==> src/rtl/edge_period_sequencer_pkg.sv <==
// Shared constants for the edge period sequencer: FSM state encoding and default widths.
package edge_period_sequencer_pkg;

    localparam int          DEF_CNT_W   = 24;
    localparam int          DEF_SUM_W   = 32;
    localparam int          DEF_NPER_W  = 8;
    localparam int unsigned DEF_TIMEOUT = 32'd16777215;

    typedef logic [1:0] state_t;

    localparam state_t ST_IDLE    = 2'd0;
    localparam state_t ST_ARM     = 2'd1;
    localparam state_t ST_MEASURE = 2'd2;
    localparam state_t ST_FINISH  = 2'd3;

endpackage

==> src/rtl/edge_period_sequencer_counter.sv <==
// Per-interval cycle counter: clear, reload to 1 on an edge, otherwise count up and
// stick at the timeout limit so it can never wrap.
module edge_period_sequencer_counter #(
    parameter int          CNT_W   = 24,
    parameter int unsigned TIMEOUT = 32'd16777215
) (
    input  logic             sclk,
    input  logic             rst,
    input  logic             clear,
    input  logic             load_one,
    input  logic             enable,
    output logic [CNT_W-1:0] cnt,
    output logic             at_limit
);

    localparam logic [CNT_W-1:0] LIMIT = CNT_W'(TIMEOUT);

    always_ff @(posedge sclk) begin
        if (rst) begin
            cnt <= '0;
        end else if (clear) begin
            cnt <= '0;
        end else if (load_one) begin
            cnt <= CNT_W'(1);
        end else if (enable && (cnt != LIMIT)) begin
            cnt <= cnt + CNT_W'(1);
        end
    end

    assign at_limit = (cnt == LIMIT);

endmodule

==> src/rtl/edge_period_sequencer.sv <==
// Times N consecutive edge-to-edge intervals of the squared input and reports their
// saturated sum, with a timeout when edges stop arriving.
module edge_period_sequencer
    import edge_period_sequencer_pkg::*;
#(
    parameter int          CNT_W   = DEF_CNT_W,
    parameter int          SUM_W   = DEF_SUM_W,
    parameter int          NPER_W  = DEF_NPER_W,
    parameter int unsigned TIMEOUT = DEF_TIMEOUT
) (
    input  logic              sclk,
    input  logic              rst,
    input  logic              start,
    input  logic [NPER_W-1:0] cfg_num_periods,
    input  logic              rising_edge,
    output logic              busy,
    output logic              done,
    output logic              timeout_err,
    output logic [SUM_W-1:0]  period_sum,
    output logic [NPER_W-1:0] periods_done
);

    // One spare bit above the wider operand so the saturation test sees any carry.
    localparam int               ACC_W   = ((SUM_W > CNT_W) ? SUM_W : CNT_W) + 1;
    localparam logic [ACC_W-1:0] SUM_MAX = ACC_W'({SUM_W{1'b1}});

    state_t            state;
    logic [NPER_W-1:0] num_target;
    logic [CNT_W-1:0]  cnt;
    logic              cnt_at_limit;
    logic              cnt_clear;
    logic              cnt_load_one;
    logic              cnt_enable;
    logic [ACC_W-1:0]  sum_wide;
    logic [SUM_W-1:0]  sum_sat;
    logic              last_period;

    edge_period_sequencer_counter #(
        .CNT_W   (CNT_W),
        .TIMEOUT (TIMEOUT)
    ) u_counter (
        .sclk     (sclk),
        .rst      (rst),
        .clear    (cnt_clear),
        .load_one (cnt_load_one),
        .enable   (cnt_enable),
        .cnt      (cnt),
        .at_limit (cnt_at_limit)
    );

    always_comb begin
        cnt_clear    = 1'b0;
        cnt_load_one = 1'b0;
        cnt_enable   = 1'b0;
        case (state)
            ST_IDLE: cnt_clear = start;
            ST_ARM, ST_MEASURE: begin
                cnt_load_one = rising_edge;
                cnt_enable   = 1'b1;
            end
            default: ;
        endcase
    end

    assign sum_wide    = ACC_W'(period_sum) + ACC_W'(cnt);
    assign sum_sat     = (sum_wide > SUM_MAX) ? SUM_MAX[SUM_W-1:0] : sum_wide[SUM_W-1:0];
    assign last_period = ((periods_done + NPER_W'(1)) == num_target);

    // done and busy change on the edge that enters FINISH, so done is high exactly in FINISH.
    always_ff @(posedge sclk) begin
        if (rst) begin
            state        <= ST_IDLE;
            busy         <= 1'b0;
            done         <= 1'b0;
            timeout_err  <= 1'b0;
            period_sum   <= '0;
            periods_done <= '0;
            num_target   <= '0;
        end else begin
            done <= 1'b0;
            case (state)
                ST_IDLE: begin
                    if (start) begin
                        num_target   <= (cfg_num_periods == '0) ? NPER_W'(1) : cfg_num_periods;
                        period_sum   <= '0;
                        periods_done <= '0;
                        timeout_err  <= 1'b0;
                        busy         <= 1'b1;
                        state        <= ST_ARM;
                    end
                end
                ST_ARM: begin
                    if (rising_edge) begin
                        state <= ST_MEASURE;
                    end else if (cnt_at_limit) begin
                        timeout_err <= 1'b1;
                        busy        <= 1'b0;
                        done        <= 1'b1;
                        state       <= ST_FINISH;
                    end
                end
                ST_MEASURE: begin
                    if (rising_edge) begin
                        period_sum   <= sum_sat;
                        periods_done <= periods_done + NPER_W'(1);
                        if (last_period) begin
                            busy  <= 1'b0;
                            done  <= 1'b1;
                            state <= ST_FINISH;
                        end
                    end else if (cnt_at_limit) begin
                        timeout_err <= 1'b1;
                        busy        <= 1'b0;
                        done        <= 1'b1;
                        state       <= ST_FINISH;
                    end
                end
                ST_FINISH: state <= ST_IDLE;
                default:   state <= ST_IDLE;
            endcase
        end
    end

endmodule

==> config.mk <==
export PLATFORM = ihp-sg13g2
export DESIGN_NAME = edge_period_sequencer
export DESIGN_NICKNAME = d
export VERILOG_FILES = /design/src/rtl/edge_period_sequencer_pkg.sv /design/src/rtl/edge_period_sequencer_counter.sv /design/src/rtl/edge_period_sequencer.sv
export SDC_FILE = /design/constraint.sdc
export NUM_CORES = 1
export LEC_CHECK = 0
export BUFFER_PORTS_ARGS = -buffer_cell sg13g2_buf_2
export CORE_UTILIZATION = 30
export CTS_BUF_LIST = sg13g2_buf_4 sg13g2_buf_8
export DETAILED_ROUTE_END_ITERATION = 7
export PLACE_DENSITY_LB_ADDON = 0.05
export SYNTH_ARGS = -nofsm -noshare
export SYNTH_HDL_FRONTEND = slang
export SYNTH_SLANG_ARGS = --single-unit
==> constraint.sdc <==
create_clock -name sclk -period 1.8 [get_ports sclk]
set_input_delay 0.36 -clock sclk [delete_from_list [all_inputs] [get_ports sclk]]
set_output_delay 0.36 -clock sclk [all_outputs]
set_load 0.05 [all_outputs]
==> flow_metrics.env, run 1 <==
export IMPL_dieArea_mm2=0.0459
export IMPL_maxSlewHeadroom=0.911
export IMPL_drt_iter0_markers=203
export IMPL_worst_pin_slew_ns=0.223
export IMPL_synth_seq_area_share=0.391
export IMPL_failed_checks="fanout limit"
export IMPL_synth_area_top_cells="dfrbpq_1 (39%), nor2_1 (6.1%), xnor2_1 (6.0%), a21oi_1 (5.7%), o21ai_1 (4.4%)"
export IMPL_setup_slack_ns=0.0540
export IMPL_slowest_delay_ns=0.20
export IMPL_start_kind="flip-flop"
export IMPL_cts_tree="built"
export IMPL_grt_pass1_vias=5115
export IMPL_io_pins=55
export IMPL_min_period_ns=1.75
export IMPL_layout_drive_gt1_share=0.175
export IMPL_crit_path_max_fanout=6
export IMPL_insertedDiodeCount=0
export IMPL_sw_frac_of_total=0.182
export IMPL_post_drt_wl_per_cell_um=24.3
export IMPL_synth_top_area_frac=0.391
export IMPL_synth_common_cells="nor2_1 (81), dfrbpq_1 (77), a21oi_1 (61)"
export IMPL_yosysWarnings=1
export IMPL_num_tap_cells=0
export IMPL_core_area_mm2=0.0317
export IMPL_syn_avg_cell_area_um2=14.2
export IMPL_dp_worst_setup_slack_ns=-0.0874
export IMPL_comb_power_share=0.063
export IMPL_dr_pass1_iters=4
export IMPL_clkLatencyLatePin_ns=0.24
export IMPL_antenna_found_initial=0
export IMPL_synthFlopType="dfrbpq_1"
export IMPL_multiInputGateArea_mm2=0.00521
export IMPL_timing_hold_ws_ns=0.288
export IMPL_seqPwrFrac=0.615
export IMPL_yosysUniqueCellTypes=36
export IMPL_cp_buffers_inverters=1
export IMPL_worstSetupPathType="reg2reg"
export IMPL_grt_overflow_total=0
export IMPL_end_kind="flip-flop"
export IMPL_die_h_um=214
export IMPL_grt_pass1_wl_um=32800
export IMPL_syn_to_final_growth_pct=20.3
export IMPL_vias=5064
export IMPL_path_clk_slew_ns=0.03
export IMPL_setup_viol=0
export IMPL_root_buffer="buf_8"
export IMPL_die_width_um=214
export IMPL_p_per_area_mw_per_mm2=331
export IMPL_crit_slowest_cell="and4_1"
export IMPL_register_area_mm2=0.00381
export IMPL_crit_path_cell_trace="xnor2_1 > nor4_2 > and4_1 > a21o_2 > a22oi_1 > o21ai_1 > buf_2 > a21o_2 > nor4_1 > nor4_1 > and4_1"
export IMPL_status="finished, violations left"
export IMPL_p_int_mw=3.14
export IMPL_fin_crit_sh=0.970
export IMPL_cts_path_max_buffers=2
export IMPL_drc=0
export IMPL_dp_hpwl_um=16900
export IMPL_ant_nets=0
export IMPL_globalplace_congestion=0.485
export IMPL_switchingPower_mw=0.700
export IMPL_reg2reg_slack_ns=0.05
export IMPL_fp_row_count=47
export IMPL_skew_ns=0.0122
export IMPL_cp_top_family="simple AND/OR/NAND/NOR gates"
export IMPL_nets=891
export IMPL_globalRouteTotalUtil=0.0635
export IMPL_slew_violations=0
export IMPL_cts_inserted_buffers=17
export IMPL_clock_sinks=77
export IMPL_drv_fanout=1
export IMPL_vias_per_cell=5.69
export IMPL_portBuffers=54
export IMPL_max_freq_mhz=573
export IMPL_ir_drop_mv=6.00
export IMPL_start_util=0.304
export IMPL_syn_inst=677
export IMPL_ys_seq_elements=77
export IMPL_wl_um=21600
export IMPL_hold_viol=0
export IMPL_max_cap_violations=0
export IMPL_hp_class="reg2reg"
export IMPL_grt_max_degree=17
export IMPL_htreeDepth=4
export IMPL_syn_area_mm2=0.00964
export IMPL_synth_top_area_cell="dfrbpq_1"
export IMPL_leakagePower_nw=1290
export IMPL_yosys_cell_count_top_type="nor2_1"
export IMPL_cp_data_arrival_time_ns=1.86
export IMPL_cp_data_required_time_ns=1.91
export IMPL_rsz0062_at_grt="yes"
export IMPL_nFillCells=2151
export IMPL_pwr_share_clk=0.322
[timing repair]
item / 4_1_cts / 5_1_grt
setup buffers: 1 / 20
pin swaps: 1 / 42
hold endpoints to repair: 0 / 0
endpoints found under the setup margin: 18 / 37
resized for setup: 6 / 41
hold buffers: 0 / 0
[cell usage in the layout (no fill, tap or decap), types with 5 or more instances in the layout]
| cell type | synthesis | final |
|---|---|---|
| a21o_1 | 15 | 14 |
| a21oi_1 | 61 | 57 |
| a21oi_2 | 1 | 5 |
| a221oi_1 | 13 | 13 |
| a22oi_1 | 15 | 15 |
| and2_1 | 23 | 19 |
| and4_1 | 8 | 6 |
| buf_1 | 29 | 94 |
| buf_2 | 19 | 73 |
| buf_8 | 3 | 18 |
| dfrbpq_1 | 77 | 56 |
| dfrbpq_2 | 0 | 21 |
| inv_1 | 29 | 42 |
| nand2_1 | 54 | 51 |
| nand2b_1 | 17 | 17 |
| nand3_1 | 19 | 19 |
| nand3b_1 | 5 | 5 |
| nand4_1 | 14 | 14 |
| nor2_1 | 81 | 76 |
| nor2_2 | 2 | 7 |
| nor2b_1 | 11 | 10 |
| nor3_1 | 23 | 16 |
| nor3_2 | 2 | 9 |
| nor4_1 | 10 | 6 |
| nor4_2 | 1 | 5 |
| o21ai_1 | 47 | 47 |
| or2_1 | 12 | 12 |
| tiehi | 1 | 77 |
| xnor2_1 | 40 | 40 |
| xor2_1 | 14 | 14 |
[power by group through the flow]
stage	clock, mW	sequential (mW)	combinational, mW
after floorplan	0	2.39	0.167
after global placement	0	2.39	0.240
after detailed placement	0	2.39	0.241
after CTS	1.29	2.36	0.241
after global routing	1.36	2.36	0.275
final	1.24	2.36	0.243
[tightest hold or removal path, cell delays in order (launching register included)]
cell	delay (ns)
dfrbpq_1	0.18
a21oi_1	0.05
nor2_1	0.03
[kinds of logic after synthesis]
family / synth area share
xor+xnor: 0.0813
compound gates: 0.164
buf+inv: 0.0847
other cells: 0.000753
mux: 0.00753
flops: 0.391
simple gates: 0.270
[worst paths after layout]
kind / startpoint / endpoint / cells after the start
hold reg to reg: timeout_err / timeout_err / 2
hold / removal: timeout_err / timeout_err / 2
setup / recovery: period_sum[6] / period_sum[15] / 11
setup reg to reg: period_sum[6] / period_sum[15] / 11
[per-layer routing]
metal / vias up / GRT usage / wire length (µm) / share of wire
Metal4: 0 / 0 / 174 / 0.0081
Metal2: 2314 / 0.149 / 11500 / 0.53
Metal1: 2704 / - / - / -
Metal5: - / 0 / 0 / 0
Metal3: 46 / 0.109 / 9900 / 0.46
[sequential cells by signal, indices dropped and copies added, names as in the netlist]
signal / count
state: 2
period_sum: 32
done: 1
timeout_err: 1
num_target: 8
busy: 1
u_counter.cnt: 24
periods_done: 8
[through the flow]
step | instances | cell area [µm²] | util | total power [mW] | TNS (ns)
finish | 890 | 11600 | 0.366 | 3.84 | 0
global placement | 839 | 10800 | 0.339 | 2.63 | -0.192
global route | 890 | 11600 | 0.366 | 3.99 | -0.897
detailed placement | 839 | 10800 | 0.339 | 2.63 | -0.328
floorplan | 753 | 10300 | - | 2.56 | -0.0125
CTS | 870 | 11300 | 0.355 | 3.89 | 0
[area by class of cell]
class / instances / share of cell area
Clock buffer: 17 / 0.0346
Clock inverter: 13 / 0.00610
Inverter: 29 / 0.0136
Multi-Input combinational cell: 507 / 0.449
Sequential cell: 77 / 0.328
Tie cell: 77 / 0.0482
Timing Repair Buffer: 170 / 0.120
Note: power is estimated with default switching activity, not from simulation.
==> run 2, diff against run 1 <==
- SYNTH_HIERARCHICAL: unset -> 1
==> run 2 against run 1 <==
  * The run ends with fanout limit, setup timing unresolved
  * Global-route usage increased by 0.93 points
  * Sequential power about the same
  * Register-to-register slack got worse by 0.11 ns
  * Total power increased by 0.58%
  * Non-clock buffer count increased by 51
  * Clock skew decreased by 0.0040 ns
  * First-iteration DRC count increased by 54%
  * Clock power about the same
  * Die area increased by 7.2%
  * Sequential cell count unchanged
  * Largest power group unchanged
  * Highest routed layer is now Metal5
==> flow_metrics.env, run 2 <==
export IMPL_dp_worst_setup_slack_ns=-0.0917
export IMPL_vias_per_cell=5.77
export IMPL_routed_wl_metal3_um=12400
export IMPL_setup_slack_ns=-0.0524
export IMPL_start_util=0.304
export IMPL_switchingPower_mw=0.719
export IMPL_cp_data_arrival_time_ns=1.95
export IMPL_route_metal4_wl_um=649
export IMPL_hp_class="in2reg"
export IMPL_failed_checks="fanout limit, setup timing"
export IMPL_dieArea_mm2=0.0492
export IMPL_reg2reg_to="period_sum[17]"
export IMPL_seqPwrFrac=0.612
export IMPL_dp_hpwl_um=20600
export IMPL_fp_row_count=49
export IMPL_cts_path_max_buffers=2
export IMPL_drc=0
export IMPL_worstSetupPathType="reg2reg"
export IMPL_leakagePower_nw=1380
export IMPL_clock_sinks=77
export IMPL_hold_viol=0
export IMPL_final_cells=1014
export IMPL_cp_data_required_time_ns=1.90
export IMPL_dpl_cell_count=957
export IMPL_p_int_mw=3.15
export IMPL_crit_path_max_fanout=4
export IMPL_min_period_ns=1.85
export IMPL_syn_avg_cell_area_um2=14.0
export IMPL_setup_viol=4
export IMPL_wirelength_metal2_um=13200
export IMPL_portBuffers=54
export IMPL_synth_seq_area_share=0.360
export IMPL_drv_fanout=1
export IMPL_tns_ns=-0.105
export IMPL_pwr_share_clk=0.321
export IMPL_grt_pass1_vias=6046
export IMPL_grt_overflow_total=0
export IMPL_largest_reg_flops=32
export IMPL_fin_crit_sh=1.03
export IMPL_yosys_cell_count_top_type="nor2_1"
export IMPL_antenna_found_initial=0
export IMPL_grt_pass1_wl_um=40600
export IMPL_max_freq_mhz=540
export IMPL_r2r_start="u_counter/cnt[1]"
export IMPL_nets=1015
export IMPL_globalRouteTotalUtil=0.0727
export IMPL_layout_drive_gt1_share=0.165
export IMPL_worst_pin_slew_ns=0.311
export IMPL_htreeDepth=4
export IMPL_dpl_cell_area_mm2=0.0120
export IMPL_io_pins=55
export IMPL_timing_hold_ws_ns=0.306
export IMPL_largestRegisters="period_sum: 32 flops, u_counter/cnt: 24 flops"
export IMPL_comb_power_share=0.068
export IMPL_yosysWarnings=4
export IMPL_drt_iter0_markers=313
export IMPL_start_kind="flip-flop"
export IMPL_synth_area_top_cells="dfrbpq_1 (36%), nor2_1 (5.9%), nand2_1 (5.5%), a21oi_1 (4.7%), xnor2_1 (4.6%)"
export IMPL_cts_tree="built"
export IMPL_dr_pass1_iters=5
export IMPL_die_h_um=222
export IMPL_skew_ns=0.00822
export IMPL_ant_nets=0
export IMPL_maxSlewHeadroom=0.876
export IMPL_synth_top_area_frac=0.360
export IMPL_status="finished, violations left"
export IMPL_wl_um=26300
export IMPL_path_clk_slew_ns=0.03
export IMPL_fin_area_mm2=0.0129
export IMPL_globalplace_congestion=0.479
export IMPL_largest_register="period_sum"
export IMPL_ys_seq_elements=77
export IMPL_layout_commonest_cell="buf_1"
export IMPL_syn_area_mm2=0.0105
export IMPL_sw_frac_of_total=0.186
export IMPL_synth_common_cells="nor2_1 (85), nand2_1 (80), dfrbpq_1 (77)"
export IMPL_clkLatencyLatePin_ns=0.24
export IMPL_end_kind="flip-flop"
export IMPL_synthFlopType="dfrbpq_1"
export IMPL_die_width_um=222
export IMPL_finalCoreUtilization=0.373
export IMPL_syn_to_final_growth_pct=22.9
export IMPL_slew_violations=0
export IMPL_finalPower_mw=3.87
export IMPL_core_area_mm2=0.0345
export IMPL_p_per_area_mw_per_mm2=300
export IMPL_synth_top_area_cell="dfrbpq_1"
export IMPL_crit_end="period_sum[17]"
export IMPL_root_buffer="buf_8"
export IMPL_vias=5855
export IMPL_reg2reg_slack_ns=-0.05
export IMPL_worstSetupStartpoint="u_counter/cnt[1]"
export IMPL_final_cell_mix="buf_1 (125), buf_2 (83), nor2_1 (81)"
export IMPL_insertedDiodeCount=0
export IMPL_post_drt_wl_per_cell_um=25.9
export IMPL_yosysUniqueCellTypes=38
export IMPL_max_cap_violations=0
export IMPL_cts_hold_fix_buffers=0
export IMPL_num_tap_cells=0
export IMPL_ir_drop_mv=4.55
export IMPL_grt_max_degree=17
export IMPL_cts_inserted_buffers=17
export IMPL_rsz0062_at_grt="yes"
export IMPL_syn_inst=746
export IMPL_reg2reg_depth=11
[run 2: cell types whose count changed after synthesis, sizes merged, moves of 6 or more]
cell and delta:
nand2 +27, buf -6, a221oi +10, xnor2 -7, nor3 +11, a22oi +12, nand3 +6, a21o +8
[run 2: how the worst min path moves through the flow]
stage	from	to	slack [ns]	cells after the start
global route	cfg_num_periods[6]	num_target[6]	0.28	3
global placement	num_target[7]	num_target[7]	0.30	2
finish	cfg_num_periods[3]	num_target[3]	0.31	3
detailed placement	busy	busy	0.30	2
floorplan	num_target[2]	num_target[2]	0.29	2
CTS	cfg_num_periods[3]	num_target[3]	0.28	3
[run 2: what timing repair did]
item / in CTS / in global routing
gates resized for setup: 5 / 35
gates cloned: 0 / 0
setup endpoints to repair: 23 / 43
pin swaps: 13 / 45
setup buffers: 10 / 17
[run 2: area by class of cell]
class                   instances  area, µm²
clock buffers                  17        401
inverters                      32        174
clock inverters                13       70.8
multi-input cells             577       5900
tie cells                      77        559
fillers                      2344      21600
repair buffers                221       1970
flip-flops and latches         77       3800
[run 2: routing by layer]
metal	GRT usage	share of wire
Metal3	0.126	0.47
Metal2	0.166	0.50
Metal4	0.00250	0.025
Metal5	0	0.0010
[run 2: cells by family after synthesis]
logic type	synth area share
AO/OA/AOI/OAI	0.189
XOR/XNOR	0.0665
buffers and inverters	0.0857
flip-flops	0.360
multiplexers	0.00866
other	0.00139
AND/OR/NAND/NOR	0.289
[run 2: power groups by stage]
stage                     logic, mW  clock network, mW  registers (mW)
final                         0.262               1.24            2.36
after global routing          0.298               1.36            2.36
after CTS                     0.263               1.29            2.36
after detailed placement      0.261                  0            2.39
after global placement        0.259                  0            2.39
after floorplan               0.147                  0            2.39
[run 2: worst max-delay path, stage by stage (launching register included)]
cell and delay, ns:
dfrbpq_2 0.19, a22oi_1 0.15, a221oi_1 0.10, or3_2 0.22
a21oi_2 0.12, a221oi_1 0.11, buf_2 0.11, nor3_2 0.14
a221oi_1 0.15, nor4_2 0.21, xnor2_1 0.10, a221oi_1 0.12
==> run 3, diff against run 2 <==
- ABC_AREA: unset -> 1
- CTS_BUF_LIST: sg13g2_buf_4 sg13g2_buf_8 -> sg13g2_buf_16
==> run 3 against run 2 <==
  * The run still ends with fanout limit, setup timing unresolved
  * Clock skew is 0.013 ns higher
  * Hold slack got worse by 0.011 ns
  * Register-to-register slack worse by 0.45 ns
  * Sequential cell count is the same
  * Sequential power about the same
  * Synthesized area shrank 13%
  * Synthesized cell count shrank 8.4%
  * Setup slack lost 0.45 ns
  * Cell count rose by 0.89%
  * Maximum frequency decreased by 20%
  * Via count is 14% lower
  * Total power increased by 19%
  * Largest power group unchanged
==> flow_metrics.env, run 3 <==
export IMPL_status="finished, violations left"
export IMPL_failed_checks="fanout limit, setup timing"
export IMPL_skew_ns=0.0213
export IMPL_dpl_cell_area_mm2=0.0108
export IMPL_dieArea_mm2=0.0439
export IMPL_cts_tree="built"
export IMPL_hold_viol=0
export IMPL_synth_top_area_frac=0.413
export IMPL_vias_per_cell=4.92
export IMPL_min_from="num_target[4]"
export IMPL_fin_crit_sh=1.28
export IMPL_syn_area_mm2=0.00913
export IMPL_cp_data_arrival_time_ns=2.39
export IMPL_cts_path_max_buffers=2
export IMPL_ys_seq_elements=77
export IMPL_vias=5029
export IMPL_worstSetupPathType="reg2reg"
export IMPL_drt_iter0_markers=233
export IMPL_hp_class="reg2reg"
export IMPL_ant_nets=0
export IMPL_globalplace_congestion=0.499
export IMPL_start_kind="flip-flop"
export IMPL_layout_drive_gt1_share=0.148
export IMPL_portBuffers=54
export IMPL_antenna_found_initial=0
export IMPL_largest_reg_flops=32
export IMPL_leakagePower_nw=1110
export IMPL_reg2reg_slack_ns=-0.50
export IMPL_crit_slowest_cell="dfrbpq_2"
export IMPL_slowest_delay_ns=0.19
export IMPL_r2r_start="u_counter/cnt[1]"
export IMPL_die_h_um=209
export IMPL_core_area_mm2=0.0296
export IMPL_syn_to_final_growth_pct=36.3
export IMPL_cts_hold_fix_buffers=0
export IMPL_end_kind="flip-flop"
export IMPL_insertedDiodeCount=0
export IMPL_largest_register="period_sum"
export IMPL_grt_overflow_total=0
export IMPL_crit_path_max_fanout=3
export IMPL_fin_area_mm2=0.0124
export IMPL_grt_pass1_wl_um=31500
export IMPL_syn_inst=683
export IMPL_synthFlopType="dfrbpq_1"
export IMPL_clkLatencyLatePin_ns=0.23
export IMPL_drv_fanout=1
export IMPL_finalCoreUtilization=0.421
export IMPL_synth_seq_area_share=0.413
export IMPL_cts_inserted_buffers=17
export IMPL_clock_sinks=77
export IMPL_syn_avg_cell_area_um2=13.4
export IMPL_min_period_ns=2.30
export IMPL_wl_um=19300
export IMPL_slew_violations=0
export IMPL_max_freq_mhz=434
export IMPL_worstSetupStartpoint="u_counter/cnt[1]"
export IMPL_start_util=0.309
export IMPL_setup_slack_ns=-0.505
export IMPL_ir_drop_mv=6.91
export IMPL_synth_top_area_cell="dfrbpq_1"
export IMPL_htreeDepth=4
export IMPL_root_buffer="buf_16"
export IMPL_synth_common_cells="nand2_1 (155), a21oi_1 (88), dfrbpq_1 (77)"
export IMPL_maxSlewHeadroom=0.920
export IMPL_path_clk_slew_ns=0.02
export IMPL_timing_hold_ws_ns=0.295
export IMPL_setup_viol=32
export IMPL_routed_wl_metal3_um=8480
export IMPL_num_tap_cells=0
export IMPL_final_cell_mix="buf_1 (185), nand2_1 (154), inv_1 (89)"
export IMPL_whs_path_depth=2
export IMPL_yosys_cell_count_top_type="nand2_1"
export IMPL_grt_max_degree=17
export IMPL_crit_top_cell="buf_1"
export IMPL_globalRouteTotalUtil=0.0608
export IMPL_route_metal4_wl_um=243
export IMPL_max_cap_violations=0
export IMPL_largestRegisters="period_sum: 32 flops, u_counter/cnt: 24 flops"
export IMPL_post_drt_wl_per_cell_um=18.9
export IMPL_reg2reg_depth=28
export IMPL_p_per_area_mw_per_mm2=370
export IMPL_cp_data_required_time_ns=1.88
export IMPL_yosysWarnings=4
export IMPL_io_pins=55
export IMPL_dp_hpwl_um=14700
export IMPL_die_width_um=209
export IMPL_worst_pin_slew_ns=0.201
export IMPL_reg2reg_to="period_sum[4]"
export IMPL_nets=1022
export IMPL_rsz0062_at_grt="yes"
export IMPL_grt_pass1_vias=5190
export IMPL_hold_end="num_target[4]"
export IMPL_synth_area_top_cells="dfrbpq_1 (41%), nand2_1 (12%), a21oi_1 (8.7%), nor2_1 (4.8%), inv_1 (4.5%)"
export IMPL_wirelength_metal2_um=10600
export IMPL_fp_row_count=45
export IMPL_dr_pass1_iters=4
export IMPL_yosysUniqueCellTypes=33
export IMPL_drc=0
export IMPL_layout_commonest_cell="buf_1"
==> run 3: kinds of logic (layout without fill, tap and decap cells) <==
group,count (synthesis),after routing,share of synthesized area
AO/OA/AOI/OAI,143,143,0.153
flip-flops,77,77,0.413
other,2,77,0.00159
XOR/XNOR,41,41,0.0652
buffers and inverters,102,367,0.0805
AND/OR/NAND/NOR,318,318,0.287
==> run 3: final cells by class <==
type                    count  area [µm²]
fillers                  1948       17100
multi-input cells         502        4710
flip-flops and latches     77        3780
repair buffers            257        2110
clock buffers              17         771
tie cells                  77         559
inverters                  78         435
clock inverters            15        81.6
==> run 3: worst max path at each step <==
stage                                end  slack (ns)  depth (start not counted)
after floorplan           period_sum[24]       -0.33                         25
after global placement    period_sum[22]       -0.45                         25
after detailed placement   period_sum[0]       -0.51                         26
after CTS                  period_sum[0]       -0.47                         26
after global routing      period_sum[10]       -0.76                         25
final                      period_sum[4]       -0.50                         28
==> run 3: repair_timing <==
item / in CTS / in global routing
gates resized for setup: 6 / 26
pin swaps: 4 / 22
endpoints found under the setup margin: 33 / 58
setup buffers: 87 / 10
==> run 3: per-stage QoR <==
| stage | total power, mW | TNS (ns) | setup WS (ns) | cells |
|---|---|---|---|---|
| floorplan | 2.54 | -9.44 | -0.328 | 758 |
| global placement | 2.61 | -13.66 | -0.447 | 903 |
| detailed placement | 2.61 | -15.14 | -0.515 | 903 |
| CTS | 4.66 | -14.12 | -0.469 | 1022 |
| global route | 4.78 | -25.54 | -0.762 | 1023 |
| finish | 4.61 | -14.02 | -0.505 | 1023 |
==> run 3: critical path, delay by kind of cell, from the launching register on <==
| kind | cells | cell delay, ns |
|---|---|---|
| AO/OA/AOI/OAI | 3 | 0.33 |
| flip-flops | 1 | 0.19 |
| XOR/XNOR | 1 | 0.09 |
| AND/OR/NAND/NOR | 4 | 0.23 |
| buffers and inverters | 20 | 1.32 |
==> run 3: power breakdown <==
part	internal, mW	total (mW)	switching [mW]
combinational	0.0708	0.234	0.163
clock	1.39	2.01	0.624
sequential	2.35	2.37	0.0118
total	3.81	4.61	0.799
==> run 3: metal layers <==
metal,track usage,share of wire,vias to the layer above
Metal5,0,0,-
Metal4,0,0.013,0
Metal3,0.0993,0.44,53
Metal2,0.149,0.55,2131
Metal1,-,-,2845
